===== src/rtl/tx_flit_arbiter_pkg.sv =====
// Shared types for the TX flit arbiter: flit layout, channel-index helper and grant record.
package types;

  typedef struct packed {
    logic [3:0]  src;
    logic [11:0] payload;
  } flit_t;

  // Channel index width for up to 8 channels.
  localparam int CH_W_MAX = 3;

  function automatic int ch_w(input int n_ch);
    return $clog2(n_ch);
  endfunction

  typedef struct packed {
    logic [CH_W_MAX-1:0] index;
    logic                aged;
  } arb_grant_t;

endpackage


===== src/rtl/rr_pick_comb.sv =====
// Round-robin picker: first requesting index at or after ptr, wrapping, as a one-hot grant.
module rr_pick_comb #(
  parameter int N     = 3,
  parameter int PTR_W = $clog2(N)
) (
  input  logic [N-1:0]     req,
  input  logic [PTR_W-1:0] ptr,
  output logic [N-1:0]     grant
);

  int   idx;
  logic found;

  always_comb begin
    grant = '0;
    found = 1'b0;
    idx   = 0;
    for (int off = 0; off < N; off++) begin
      idx = int'(ptr) + off;
      if (idx >= N) idx = idx - N;
      if (!found && req[idx[PTR_W-1:0]]) begin
        grant[idx[PTR_W-1:0]] = 1'b1;
        found                 = 1'b1;
      end
    end
  end

endmodule


===== src/rtl/tx_flit_arbiter.sv =====
// Single-slot flit arbiter: aged channels, then channel 0, then round-robin over 1..N_CH-1.
// Define TX_ARB_AGING_EN to enable per-channel starvation counters and aged promotion.
module tx_flit_arbiter
  import types::*;
#(
  parameter int N_CH      = 3,
  parameter int AGE_LIMIT = 8,
  localparam int CH_W     = ch_w(N_CH)
) (
  input  logic                  clk,
  input  logic                  rst_n,
  input  flit_t [N_CH-1:0]      in_flit,
  input  logic  [N_CH-1:0]      in_valid,
  output logic  [N_CH-1:0]      in_ready,
  output flit_t                 out_flit,
  output logic                  out_valid,
  input  logic                  out_ready,
  output logic  [CH_W-1:0]      out_ch,
  output logic                  aged_grant
);

  logic            can_load;
  logic            any_req;
  logic            load;
  logic [N_CH-1:0] rr_req;
  logic [N_CH-1:0] rr_grant;
  logic [N_CH-1:0] aged_vec;
  logic [N_CH-1:0] grant_vec;
  logic [CH_W-1:0] gnt_idx;
  arb_grant_t      gnt;

  logic [CH_W-1:0] rr_ptr_reg, rr_ptr_next;
  flit_t           out_flit_reg;
  logic [CH_W-1:0] out_ch_reg;
  logic            out_valid_reg;
  logic            aged_grant_reg;

  assign can_load = !out_valid_reg || out_ready;
  assign rr_req   = {in_valid[N_CH-1:1], 1'b0};

  rr_pick_comb #(.N(N_CH), .PTR_W(CH_W)) u_rr_pick (
    .req   (rr_req),
    .ptr   (rr_ptr_reg),
    .grant (rr_grant)
  );

  always_comb begin
    gnt = '0;
    if (|aged_vec) begin
      gnt.aged = 1'b1;
      for (int i = N_CH - 1; i >= 1; i--)
        if (aged_vec[i]) gnt.index = CH_W_MAX'(i);
    end else if (!in_valid[0]) begin
      for (int i = 1; i < N_CH; i++)
        if (rr_grant[i]) gnt.index = CH_W_MAX'(i);
    end
  end

  assign any_req   = in_valid[0] || (|rr_grant) || (|aged_vec);
  assign gnt_idx   = CH_W'(gnt.index);
  assign grant_vec = any_req ? (N_CH'(1) << gnt_idx) : '0;
  // Gate with rst_n as well so in_ready is quiet the instant reset asserts.
  assign in_ready  = (rst_n && can_load) ? grant_vec : '0;
  assign load      = |(in_ready & in_valid);

  always_comb begin
    rr_ptr_next = rr_ptr_reg;
    if (load && !gnt.aged && gnt_idx != '0)
      rr_ptr_next = (gnt_idx == CH_W'(N_CH - 1)) ? CH_W'(1) : CH_W'(gnt_idx + 1'b1);
  end

  always_ff @(posedge clk or negedge rst_n) begin
    if (!rst_n) begin
      rr_ptr_reg     <= CH_W'(1);
      out_flit_reg   <= '0;
      out_ch_reg     <= '0;
      out_valid_reg  <= 1'b0;
      aged_grant_reg <= 1'b0;
    end else begin
      rr_ptr_reg     <= rr_ptr_next;
      aged_grant_reg <= load && gnt.aged;
      if (load) begin
        out_flit_reg  <= in_flit[gnt_idx];
        out_ch_reg    <= gnt_idx;
        out_valid_reg <= 1'b1;
      end else if (out_ready) begin
        out_valid_reg <= 1'b0;
      end
    end
  end

`ifdef TX_ARB_AGING_EN
  localparam int AGE_W = $clog2(AGE_LIMIT + 1);

  assign aged_vec[0] = 1'b0;

  // Counters only advance when a load could happen, so stalls never age a channel.
  for (genvar gi = 1; gi < N_CH; gi++) begin : g_age
    logic [AGE_W-1:0] age_reg;

    always_ff @(posedge clk or negedge rst_n) begin
      if (!rst_n)
        age_reg <= '0;
      else if (!in_valid[gi] || (load && grant_vec[gi]))
        age_reg <= '0;
      else if (can_load && age_reg != AGE_W'(AGE_LIMIT))
        age_reg <= age_reg + 1'b1;
    end

    assign aged_vec[gi] = in_valid[gi] && (age_reg == AGE_W'(AGE_LIMIT));
  end
`else
  assign aged_vec = '0;
`endif

  assign out_flit   = out_flit_reg;
  assign out_ch     = out_ch_reg;
  assign out_valid  = out_valid_reg;
  assign aged_grant = aged_grant_reg;

endmodule


===== config.mk =====
export PLATFORM = ihp-sg13g2
export DESIGN_NAME = tx_flit_arbiter
export DESIGN_NICKNAME = d
export VERILOG_FILES = /design/src/rtl/tx_flit_arbiter_pkg.sv /design/src/rtl/rr_pick_comb.sv /design/src/rtl/tx_flit_arbiter.sv
export SDC_FILE = /design/constraint.sdc
export NUM_CORES = 1
export LEC_CHECK = 0
export ABC_CLOCK_PERIOD_IN_PS = 1200
export BUFFER_PORTS_ARGS = -buffer_cell sg13g2_buf_2
export CORE_UTILIZATION = 45
export DETAILED_ROUTE_END_ITERATION = 6
export MAX_ROUTING_LAYER = Metal4
export PLACE_DENSITY_LB_ADDON = 0.05
export SETUP_SLACK_MARGIN = 0.5
export SYNTH_ARGS = -nofsm -noshare
export SYNTH_HDL_FRONTEND = slang
export SYNTH_SLANG_ARGS = --single-unit
export TNS_END_PERCENT = 1

===== constraint.sdc =====
create_clock -name clk -period 1.2 [get_ports clk]
set_input_delay 0 -clock clk [delete_from_list [all_inputs] [get_ports clk]]
set_output_delay 0 -clock clk [all_outputs]
set_load 0.03 [all_outputs]

# == After elaboration in Yosys (flattened, before gate mapping) ==
# Index checks and enable logic that the tools add are counted.
# op_classes
addsub,6
n_lt_le_gt_ge,10
eq_ne,1
shift,1
muxes,30
bitwise_logic,3
n_reduce_logical,16
# op_table
op,count
16-bit binary-select mux with 2-bit select,1
16-bit two-way mux,1
3-bit two-way mux,5
"2-bit by 3-bit < comparator with 1-bit output, second input constant",4
2-bit two-way mux,6
1-bit two-way mux,11
1-bit logical AND,7
1-bit binary-select mux with 2-bit select,3
1-bit demux with 2-bit select,3
"2-bit by 1-bit greater-or-equal comparator with 1-bit output, second input constant",3
"3-bit by 2-bit greater-or-equal comparator with 1-bit output, second input constant",2
3-bit bitwise OR,2
3-bit OR reduction,2
2-bit nonzero test,2
"2-bit by 1-bit subtractor with 2-bit output, second input constant",2
"2-bit by 1-bit adder with 3-bit output, second input constant",1
"2-bit by 2-bit adder with 3-bit output, second input constant",1
3-bit AND,1
1-bit zero test,3
"1-bit by 2-bit left shift with 3-bit output, first input constant",1
"2-bit by 1-bit adder with 2-bit output, second input constant",1
"2-bit equality test, second input constant",1
"2-bit greater-or-equal comparator, second input constant",1
1-bit logical OR,2
"2-bit subtractor, second input constant",1
# totals
regBits,21
out_inout_bits,23
elab_cells,72

# == Logic depth before layout (Yosys ltp) ==
# Gate-level depths: netlist of the first run.
# depth
depth_word,20
mapped_depth,6
mapped_depth_nobuf,4

# == Modules after synthesis ==
# From an unflattened synthesis of the first run, not the netlist that was laid out.
# hier_totals
cells_unflattened,157
hier_area_um2,2483.8
# by_module_without_submodules
module,n_inst,cells_each,area_per_inst_um2
tx_flit_arbiter,1,144,2373.2
rr_pick_comb,1,13,110.7

# == Worst setup path before layout of the first run ==
# OpenSTA, ideal clock, no wires.
# synth_timing
kind,register to register
start,"register out_valid_reg, in the netlist out_valid"
end,"register out_ch_reg[1], in the netlist out_ch[1]"
setup_time_ns,0.121
arrival_ns,0.845
t_required_ns,1.079
slack_ns,0.234
path_stages_with_launch,5
path_buffers,0
period_less_slack_ns,0.966
path_cell_list,dfrbpq_1 -> nand2b_1 -> nand2_1 -> nor2_1 -> nand3b_1
# synth_via
elab_chain_cells,6
# synth_rtl
item,line_no,text
from (decl),tx_flit_arbiter.sv:35,logic out_valid_reg;
from (signal assigned),tx_flit_arbiter.sv:77,out_valid_reg <= 1'b0;
from (signal assigned),tx_flit_arbiter.sv:85,out_valid_reg <= 1'b1;
from (signal assigned),tx_flit_arbiter.sv:87,out_valid_reg <= 1'b0;
1-bit zero test,tx_flit_arbiter.sv:38,assign can_load = !out_valid_reg || out_ready;
1-bit logical OR,tx_flit_arbiter.sv:38,
1-bit logical AND,tx_flit_arbiter.sv:63,assign in_ready = (rst_n && can_load) ? grant_vec : '0;
3-bit two-way mux,tx_flit_arbiter.sv:63,
via in_ready[2],tx_flit_arbiter.sv:14,"output logic [N_CH-1:0] in_ready,"
3-bit AND,tx_flit_arbiter.sv:64,assign load = |(in_ready & in_valid);
3-bit OR reduction,tx_flit_arbiter.sv:64,
to (signal assigned),tx_flit_arbiter.sv:84,out_ch_reg <= gnt_idx;
to (decl),tx_flit_arbiter.sv:34,logic [CH_W-1:0] out_ch_reg;
# The timed path passes the listed nets, and every way through them passes these cells.
# A chain may end at the register's enable or synchronous reset.

# == Worst setup path in the final report of the first run ==
# layout_timing
start,register rr_ptr_reg[1]
end,"register out_flit_reg, in the netlist out_flit[0]"
# layout_via
elab_chain_cells,19
# layout_rtl
item,line_no,text
from (decl),tx_flit_arbiter.sv:32,"logic [CH_W-1:0] rr_ptr_reg, rr_ptr_next;"
from (signal assigned),tx_flit_arbiter.sv:80,rr_ptr_reg <= rr_ptr_next;
"2-bit by 1-bit adder with 3-bit output, or another cell as far along",rr_pick_comb.sv:19,idx = int'(ptr) + off;
"3-bit by 2-bit greater-or-equal comparator with 1-bit output, or another cell as far along",rr_pick_comb.sv:20,if (idx >= N) idx = idx - N;
"2-bit two-way mux, or another cell as far along",rr_pick_comb.sv:20,
"2-bit by 3-bit < comparator with 1-bit output (not written as such), or another cell as far along",rr_pick_comb.sv:22,grant[idx[PTR_W-1:0]] = 1'b1;
"1-bit logical AND (not written as such), or another cell as far along",rr_pick_comb.sv:22,
"1-bit two-way mux (not written as such), or another cell as far along",rr_pick_comb.sv:22,
"1-bit demux with 2-bit select, or another cell as far along",rr_pick_comb.sv:22,
3-bit bitwise OR (no source line) / 1-bit two-way mux (equally long branches),-,
(+3 left out),-,
1-bit two-way mux,tx_flit_arbiter.sv:55,if (rr_grant[i]) gnt.index = CH_W_MAX'(i);
2-bit two-way mux,tx_flit_arbiter.sv:55,
2-bit two-way mux,tx_flit_arbiter.sv:53,end else if (!in_valid[0]) begin
1-bit by 2-bit left shift with 3-bit output,tx_flit_arbiter.sv:61,assign grant_vec = any_req ? (N_CH'(1) << gnt_idx) : '0;
3-bit two-way mux,tx_flit_arbiter.sv:61,
3-bit two-way mux,tx_flit_arbiter.sv:63,
3-bit AND,tx_flit_arbiter.sv:64,
3-bit OR reduction,tx_flit_arbiter.sv:64,
to (signal assigned),tx_flit_arbiter.sv:83,out_flit_reg <= in_flit[gnt_idx];
to (decl),tx_flit_arbiter.sv:33,flit_t out_flit_reg;
# Mark *: on every way between the ends. The rest lies on a longest branch, timed or not. The select of a mux whose other input is x is not followed.

==> out/summary.txt, run 1 <==
Sink Count - 21
Worst-case clock buffer depth - 2
Slew Limit Fails - 0
Standard-cell rows - 17
Max-fanout violation count - 0
CTS Buf Count - 5
Skew final - 3.23 ps
CTS H-tree depth - 2
Placed inst area - 2780 um2
Worst skew pair latency - 200 ps
Min-delay src - in_flit[38]
Worst reg2reg path depth - 6
Flop pwr share - 59.0%
Comb power frac - 28.4%
PD cells - 656 nW/um2
Worst setup EP type - register
Req. time, crit path - 1270 ps
Placed cell count - 209
Iter 0 DRT Violations - 162
Routability cong. - 0.709
GR Util All Layers - 11.4%
Crit path max-delay family - compound AO/OA/AOI/OAI gates
Final setup viols - 0
GRT Residual Overflow - 0
Run status - complete, no violations
RR Startpoint - rr_ptr_reg[1]
Final ANT Viol Nets - 0
Cell mode on critical path - o21ai_1
Starting Density - 48.1%
Final HPWL DP - 4830 um
Max Clk Rate - 1020 MHz
Max FFs per register - 16
Critical Path AT - 1050 ps
Final WS setup - 223 ps
Worst R2R End - out_flit[0]
Final Instance Count excl. Fillers - 226
Total iterations of the first detailed-routing run - 5
Ratio of cells with drive above 1 in the final layout - 42.5%
Clock slew seen by the registers of the worst setup and hold paths - 70 ps
Worst path bufs/invs - 2
Net Count, Synth - 184
Routed len/inst - 27.8 um
HP Class - input pin to register
Crit Path Max Fanout - 6
Yosys reg bits - 21
Flop2flop setup slack - 220 ps
Die ar. - 10,700 um2
Mapped cell area - 2110 um2
Buffers on Ports - 75
WHS Endpoint - out_flit[6]
Avg Cell Area, Syn - 16.2 um2
CP Class - register to register
Io pins - 77
Initial antenna violation count - 0
Synth Instances - 130
Setup crit start kind - register
Switching part of the total - 27.2%
WHS Path Cells - 3
DR vias - 1,356
Max_cap viols - 0
Sw power - 0.536 mW
CP peak stage delay - 210 ps
Setup TNS - 0 ps
RSZ-0062 raised after global routing - true
Root Buffer - buf_2
CTS tree - built
Final instance area - 3000 um2
Antenna diodes - 0
Netlist cell types - 24
Tapcells inserted - 0
Die width - 103 um
Vias per std cell - 6.00
Vias in the first global route - 1,363
Detailed-route DRC error count - 0
Min cycle time layout - 977 ps
Ys Warns - 1
Pre-CTS setup slack - 187 ps
Final Hold Fails - 0
LEAKAGE - 108 nW
Largest net degree at the start of global routing - 9
Area growth from synthesis to layout - 42.4%
Peak supply drop - 6530 uV
Slowest-stage cell, CP - dfrbpq_2
Worst path cell trace - nand2_2 -> o21ai_1 -> buf_4 -> buf_8 -> a221oi_1 -> o21ai_1
CORE AREA - 4380 um2
Max_slew headroom - 91.0%
First-pass GRT wire length - 9250 um
Final period util - 81.4%
Clock share of power - 12.6%
Pint - 1.43 mW
Total Wirelength - 6290 um
Die height - 103 um
Net count reported at finish - 279
Finished Core Util - 68.5%
Seq/Total Area, Yosys - 48.8%
Slew @ Worst Pin - 226 ps
==> synthesized netlist by cell type <==
library cell  instances  area (um2)
nand4_1               1        10.9
inv_1                 3        16.3
nand2b_1              2        18.1
a21o_1                2        25.4
nor2_1                3        21.8
and2_1                1        9.07
nor2b_2               1        12.7
buf_2                 5        45.4
buf_8                 1        23.6
nand2_2               1        10.9
buf_4                 2        29.0
or3_1                 1        12.7
tielo                 1        7.26
a21oi_2               1        14.5
a221oi_1             16         232
buf_1                 3        21.8
mux2_1                1        18.1
nand2_1              22         160
nand3b_1              1        12.7
and3_1                1        12.7
dfrbpq_1             21        1030
o21ai_1              35         318
nand3_1               3        27.2
a21oi_1               2        18.1
==> cells by family after synthesis <==
kind of cell	after synthesis	share of synthesized area, %
compound gates	56	28.9
simple gates	37	14.6
flops	21	48.8
buf+inv	14	6.46
mux	1	0.861
other cells	1	0.345
==> worst min-delay path: stages <==
cell and delay [ps]:
buf_2 60, o21ai_1 90, o21ai_1 50
==> power groups by stage <==
stage               logic (mW)  clock network (mW)  registers, mW
global route             0.599               0.290           1.17
floorplan                0.208                   0           1.29
CTS                      0.544               0.253           1.16
global placement         0.496                   0           1.17
detailed placement       0.506                   0           1.18
finish                   0.559               0.247           1.16
==> layout make-up <==
class	instances	area [um2]
Tie cell	1	7.26
Timing Repair Buffer	99	938
Clock inverter	3	16.3
Clock buffer	5	45.4
Fill cell	220	1380
Sequential cell	21	1030
Multi-Input combinational cell	94	942
Inverter	3	16.3
==> stage by stage <==
| step | total power, mW | hold slack [ps] |
|---|---|---|
| global placement | 1.67 | 224 |
| detailed placement | 1.68 | 226 |
| finish | 1.97 | 22.5 |
| CTS | 1.96 | 14.0 |
| floorplan | 1.49 | 97.0 |
| global route | 2.06 | 3.65 |
==> routing by layer <==
layer | wire (um) | GRT usage (%) | part of all wire, % | vias to the layer above
Metal3 | 2670 | 12.1 | 42 | 65
Metal1 | - | - | - | 684
Metal4 | 336 | 0 | 5.3 | 0
Metal2 | 3290 | 21.9 | 52 | 607
Metal5 | 0 | - | 0 | -
==> how the worst max path moves through the flow <==
| stage | startpoint | endpoint | slack (ps) | cells after the start |
|---|---|---|---|---|
| global route | rr_ptr_reg[1] | out_flit[0] | 140 | 6 |
| finish | rr_ptr_reg[1] | out_flit[0] | 220 | 6 |
| detailed placement | rr_ptr_reg[0] | out_flit[0] | 190 | 5 |
| CTS | rr_ptr_reg[0] | out_flit[1] | 260 | 6 |
| global placement | rr_ptr_reg[0] | out_flit[13] | 250 | 5 |
| floorplan | out_valid | out_flit[10] | 350 | 6 |
==> repair_timing <==
item / CTS / global route
setup endpoints to repair: 24 / 24
hold endpoints to repair: 0 / 2
hold buffers: 0 / 2
gates resized for setup: 15 / 0
pin swaps: 9 / 3
setup buffers: 6 / 1
gates cloned: 0 / 0
==> cells in the final DEF (no fill, tap or decap), types with 3 or more instances in the layout <==
| cell type | count |
|---|---|
| dfrbpq_1 | 18 |
| buf_1 | 14 |
| nand2_1 | 22 |
| inv_1 | 6 |
| a221oi_1 | 16 |
| nand3_1 | 3 |
| o21ai_1 | 35 |
| buf_4 | 4 |
| dfrbpq_2 | 3 |
| buf_2 | 82 |
(Power assumes the default switching activity.)
==> run 2, diff against run 1 <==
ABC_AREA = 1   (was default)
ABC_CLOCK_PERIOD_IN_PS = 1000   (was 1200)
CORE_UTILIZATION = 47   (was 45)
clock period = 1 ns   (was 1.2 ns; I/O delays follow)
==> out/summary.txt, run 2 <==
Run status - finished, violations left
Failing checks - setup timing
RSZ-0062 raised after global routing - true
Max-fanout violation count - 0 (unchanged)
Antenna diodes - 0 (unchanged)
Crit Path Max Fanout - 4 (-2)
Most frequent cells in the layout - 64 x buf_2, 38 x nand2_1, 34 x nand3_1, 24 x buf_8, 17 x nand4_1
GR Util All Layers - 11.1% (-0.27 points)
CP Class - register to register
Fill cells - 241 (+9.5%)
Max Clk Rate - 976 MHz (-4.7%)
Worst path bufs/invs - 2 (unchanged)
Cell mode on critical path - nand3_1
Crit path max-delay family - simple AND/OR/NAND/NOR gates
Ys Warns - 1 (unchanged)
Worst-case clock buffer depth - 2 (unchanged)
Hold WS - 42.3 ps (+19.8 ps)
Placed inst area - 3150 um2 (+13%)
Final instance area - 3660 um2 (+22%)
Area growth from synthesis to layout - 51.4%
Routed len/inst - 23.5 um (-16%)
Clock slew seen by the registers of the worst setup and hold paths - 40 ps (-30 ps)
HP Class - input pin to register
Flop2flop setup slack - -30 ps (-250 ps)
Detailed-route DRC error count - 0 (unchanged)
Tapcells inserted - 0 (unchanged)
CTS tree - built
GRT Residual Overflow - 0 (unchanged)
Main synth FF type - dfrbpq_1
Synth Instances - 174 (+34%)
Mapped cell area - 2420 um2 (+15%)
Skew final - 1.92 ps (-1.31 ps)
Sink Count - 21 (unchanged)
Post-synth top area cell - dfrbpq_1
Seq/Total Area, Yosys - 42.5% (-6.3 points)
Max FFs per register - 16 (unchanged)
Final HPWL DP - 5250 um (+8.7%)
Die height - 107 um (+3.2%)
DR vias - 1,478 (+9.0%)
Vias per std cell - 5.43 (-9.4%)
Most common cell after layout, fill and taps aside - buf_2
CORE AREA - 4830 um2 (+10%)
Routability cong. - 0.671 (-5.4%)
Final Hold Fails - 0 (unchanged)
Synth top area share - 42.5% (-6.3 points)
Min cycle time layout - 1030 ps (+47.8 ps)
Iter 0 DRT Violations - 98 (-40%)
WL Metal3 - 2880 um (+7.8%)
Req. time, crit path - 1080 ps (-190 ps)
Ratio of cells with drive above 1 in the final layout - 47.4% (+4.9 points)
Final setup viols - 12 (+12)
Final ANT Viol Nets - 0 (unchanged)
Die width - 107 um (+3.2%)
Root Buffer - buf_4
Final WS setup - -25.0 ps (-248 ps)
Initial antenna violation count - 0 (unchanged)
CTS H-tree depth - 2 (unchanged)
Critical Path AT - 1100 ps (+50 ps)
Yosys reg bits - 21 (unchanged)
Wl on Metal2 - 3390 um (+3.1%)
Slew Limit Fails - 0 (unchanged)
CTS Buf Count - 5 (unchanged)
Top cells by count, synth - 49 x nand2_1, 34 x nand3_1, 21 x dfrbpq_1
Final period util - 103% (+21 points)
Die ar. - 11,400 um2 (+6.5%)
Total Wirelength - 6390 um (+1.5%)
Finished Core Util - 75.8% (+7.3 points)
Largest net degree at the start of global routing - 9 (unchanged)
LEAKAGE - 104 nW (-2.9%)
Buffers on Ports - 75 (unchanged)
Worst setup EP type - register
Net Count, Synth - 228 (+24%)
Total area of sequential cells - 1060 um2 (+2.1%)
Starting Density - 50.0% (+1.9 points)
Peak supply drop - 6070 uV (-7.0%)
Count leader, synth - nand2_1
Max_slew headroom - 90.7% (-0.26 points)
Net count reported at finish - 325 (+16%)
Area of the multi-input gates - 1180 um2 (+26%)
First-pass GRT wire length - 9770 um (+5.6%)
CP peak stage delay - 190 ps (-20 ps)
Routed Metal4 length - 122 um (-64%)
Slowest-stage cell, CP - dfrbpq_2
Cts hold-fix bufs - 0 (unchanged)
Max_cap viols - 0 (unchanged)
Standard-cell rows - 18 (+1)
Worst path cell trace - nand3_1 -> buf_1 -> nand4_1 -> nand2_2 -> buf_2 -> nand3_1 -> nand2_1
PD cells - 821 nW/um2 (+25%)
Vias in the first global route - 1,572 (+15%)
Setup crit start kind - register
Worst skew pair latency - 190 ps (about the same)
Io pins - 77 (unchanged)
Slew @ Worst Pin - 232 ps (+6.43 ps)
Largest cells by area after synthesis - dfrbpq_1 43%, nand2_1 15%, nand3_1 13%
Netlist cell types - 20 (-17%)
Total iterations of the first detailed-routing run - 4 (-1)
Avg Cell Area, Syn - 13.9 um2 (-14%)
==> run 2: cell families (layout without fill, tap and decap cells) <==
group / count (synthesis) / count (layout) / synth area share (%)
AND/OR/NAND/NOR: 122 / 122 / 43.5
buffers and inverters: 22 / 120 / 9.83
flip-flops: 21 / 21 / 42.5
AO/OA/AOI/OAI: 8 / 8 / 3.83
other: 1 / 1 / 0.300
==> run 2: layout make-up <==
| cell class | count | area share (%) |
|---|---|---|
| clock buffers | 5 | 1.98 |
| clock inverters | 3 | 0.446 |
| inverters | 10 | 1.88 |
| multi-input cells | 130 | 32.4 |
| flip-flops and latches | 21 | 28.8 |
| tie cells | 1 | 0.198 |
| repair buffers | 102 | 34.3 |
==> run 2: worst register-to-register path: stages (launching register included) <==
cell and delay (ps):
dfrbpq_2 190, nand3_1 80, buf_1 90, nand4_1 160, nand2_2 140, buf_2 120, nand3_1 90, nand2_1 40
==> run 2: path summary, 6_finish.rpt <==
kind / from / endpoint / cells after the start
setup / recovery: rr_ptr_reg[1] / out_flit[4] / 7
hold / removal: out_ready / out_valid / 3
setup reg to reg: rr_ptr_reg[1] / out_flit[4] / 7
hold reg to reg: out_flit[15] / out_flit[15] / 2
max in group asynchronous: rst_n / out_flit[15] / 3
min in group asynchronous: rst_n / out_flit[4] / 2
==> run 2: through the flow <==
step	setup WS (ps)	cells	total power [mW]	TNS, ps
2_1_floorplan	0.425	174	1.97	0
5_1_grt	-95.4	272	3.14	-1350
3_5_place_dp	-16.4	260	2.28	-39.0
6_report	-25.0	272	3.01	-141
3_3_place_gp	16.6	260	2.26	0
4_1_cts	-22.9	272	2.95	-143
==> run 2: power breakdown <==
group          internal [mW]  switching, mW
registers               1.44          0.114
clock network          0.193          0.200
logic                  0.578          0.480
==> run 2: what timing repair did <==
action / 4_1_cts / 5_1_grt
setup endpoints to repair: 58 / 43
pin swaps: 4 / 6
setup buffers: 4 / 0
resized for setup: 53 / 19
==> run 2: routing by layer <==
| metal | track usage, % | share of wire (%) | vias up |
|---|---|---|---|
| Metal1 | - | - | 792 |
| Metal2 | 19.9 | 53 | 658 |
| Metal3 | 13.0 | 45 | 28 |
| Metal4 | 0 | 1.9 | 0 |
| Metal5 | - | 0 | - |
==> run 3, diff against run 2 <==
ABC_CLOCK_PERIOD_IN_PS = 950   (was 1000)
PLACE_DENSITY_LB_ADDON = 0.25   (was 0.05)
clock period = 0.95 ns   (was 1 ns; I/O delays follow)
==> out/summary.txt, run 3 (synthesis gave the netlist of run 2 again) <==
Run status - finished, violations left
Failing checks - setup timing
Max FFs per register - 16 (unchanged)
CTS tree - built
Flop pwr share - 50.6% (-1.1 points)
Worst setup EP type - register
Critical Path AT - 1110 ps (about the same)
CP Class - register to register
Iter 0 DRT Violations - 146 (+49%)
Net count reported at finish - 335 (+3.1%)
Setup crit start kind - register
Clock slew seen by the registers of the worst setup and hold paths - 50 ps (about the same)
Pint - 2.38 mW (+7.4%)
Final ANT Viol Nets - 0 (unchanged)
Pre-CTS setup slack - -47.2 ps (-30.8 ps)
Slew Limit Fails - 0 (unchanged)
Total iterations of the first detailed-routing run - 4 (unchanged)
Peak supply drop - 16,300 uV (+170%)
LEAKAGE - 101 nW (-2.8%)
Vias in the first global route - 1,627 (+3.5%)
GRT Residual Overflow - 0 (unchanged)
CP peak stage delay - 200 ps (about the same)
Sw power - 0.855 mW (+7.7%)
Tot Pwr - 3.23 mW (+7.5%)
Fill cells - 224 (-7.1%)
HP Class - input pin to register
Final HPWL DP - 5280 um (+0.51%)
Final Hold Fails - 0 (unchanged)
First-pass GRT wire length - 10,500 um (+7.4%)
Die ar. - 11,400 um2 (unchanged)
Buffers on Ports - 75 (unchanged)
Max_slew headroom - 93.9% (+3.2 points)
Slew @ Worst Pin - 153 ps (-79.1 ps)
Io pins - 77 (unchanged)
Max-fanout violation count - 0 (unchanged)
Worst Setup SP - rr_ptr_reg[1]
Root Buffer - buf_4
Worst skew pair latency - 190 ps (about the same)
Total Wirelength - 6840 um (+7.0%)
Worst reg2reg path depth - 8 (+1)
Skew final - 3.74 ps (+1.82 ps)
CORE AREA - 4830 um2 (unchanged)
Detailed-route DRC error count - 0 (unchanged)
Largest net degree at the start of global routing - 9 (unchanged)
Die width - 107 um (unchanged)
Min-delay src - out_ready
GR Layer Usage Metal3 - 13.1% (+0.13 points)
Placed cell count - 267 (+2.7%)
Clock share of power - 12.8% (-0.3 points)
Initial antenna violation count - 0 (unchanged)
Worst R2R End - out_flit[14]
GR Util All Layers - 11.9% (+0.72 points)
Final Instance Count excl. Fillers - 282 (+3.7%)
Final WS setup - -82.9 ps (-57.9 ps)
Gr busiest metal - Metal2
Crit Path Max Fanout - 8 (+4)
Max_cap viols - 0 (unchanged)
Sink Count - 21 (unchanged)
Flop2flop setup slack - -80 ps (-60 ps)
Antenna diodes - 0 (unchanged)
Slowest-stage cell, CP - dfrbpq_2
Ratio of cells with drive above 1 in the final layout - 46.1% (-1.3 points)
Vias per std cell - 5.30 (-2.4%)
Finished Core Util - 77.9% (+2.1 points)
CTS Buf Count - 5 (unchanged)
Routed len/inst - 24.2 um (+3.3%)
PD cells - 859 nW/um2 (+4.6%)
Standard-cell rows - 18 (unchanged)
Die height - 107 um (unchanged)
WHS Endpoint - out_valid
Routability cong. - 0.705 (+5.1%)
Final period util - 109% (+6.2 points)
Worst-case clock buffer depth - 2 (unchanged)
Tapcells inserted - 0 (unchanged)
DR vias - 1,495 (+1.2%)
CTS H-tree depth - 2 (unchanged)
Cell mode on critical path - nand3_1
Req. time, crit path - 1020 ps (-60 ps)
GR Util Metal2 - 22.1% (+2.2 points)
Worst path cell trace - nand3_1 -> buf_1 -> nand3_1 -> buf_4 -> nand2_1 -> nand3_1 -> nand3_1 -> nand2_1
Final setup viols - 18 (+6)
WHS Path Cells - 3 (unchanged)
Comb power frac - 36.6% (+1.4 points)
Most frequent cells in the layout - 59 x buf_2, 40 x nand2_1, 34 x nand3_1, 25 x buf_8, 24 x buf_1
Max Clk Rate - 968 MHz (-0.77%)
RSZ-0062 raised after global routing - true
Most common cell after layout, fill and taps aside - buf_2
RR Startpoint - rr_ptr_reg[1]
Area growth from synthesis to layout - 55.7%
Starting Density - 50.0% (unchanged)
GR Util Metal4 - 0% (unchanged)
Switching part of the total - 26.5% (+0.054 points)
Min cycle time layout - 1030 ps (+7.91 ps)
Setup TNS - -678 ps (-537 ps)
-- run 3: power groups by stage --
stage | logic, mW | clock network [mW] | registers (mW)
2_1_floorplan | 0.332 | 0 | 1.74
3_3_place_gp | 0.839 | 0 | 1.56
3_5_place_dp | 0.849 | 0 | 1.57
4_1_cts | 1.17 | 0.419 | 1.61
5_1_grt | 1.27 | 0.450 | 1.65
6_report | 1.18 | 0.415 | 1.64
-- run 3: worst max path at each step --
stage,end,depth (start not counted)
after detailed placement,out_flit[7],6
after CTS,out_flit[11],8
final,out_flit[14],8
after floorplan,rr_ptr_reg[0],7
after global placement,out_flit[10],8
after global routing,out_flit[14],8
-- run 3: cell type report --
cell class | count | area, um2 | share of cell area (%)
Tie cell | 1 | 7.26 | 0.193
Multi-Input combinational cell | 130 | 1180 | 31.4
Clock inverter | 3 | 16.3 | 0.434
Sequential cell | 21 | 1060 | 28.1
Inverter | 10 | 72.6 | 1.93
Timing Repair Buffer | 112 | 1360 | 36.0
Clock buffer | 5 | 72.6 | 1.93
-- run 3: metrics by stage --
step,area (um2),hold WS [ps]
5_1_grt,3760,36.3
3_3_place_gp,3210,237
2_1_floorplan,2420,97.0
3_5_place_dp,3210,244
4_1_cts,3740,40.2
6_report,3760,44.8
-- run 3: repair_timing --
action / CTS / global route
hold buffers: 0 / 0
endpoints found under the hold margin: 0 / 0
resized for setup: 69 / 11
pin swaps: 11 / 7
setup buffers: 6 / 1
setup endpoints to repair: 58 / 50
-- run 3: worst max-delay path, delay by kind of cell (launching register included) --
family	cells	cell delay (ps)
simple gates	6	460
flops	1	200
buf+inv	2	250
-- run 3: metal layers --
| layer | wire [um] | share of wire, % |
|---|---|---|
| Metal2 | 3610 | 53 |
| Metal3 | 3020 | 44 |
| Metal4 | 209 | 3.1 |
| Metal5 | 0 | 0 |
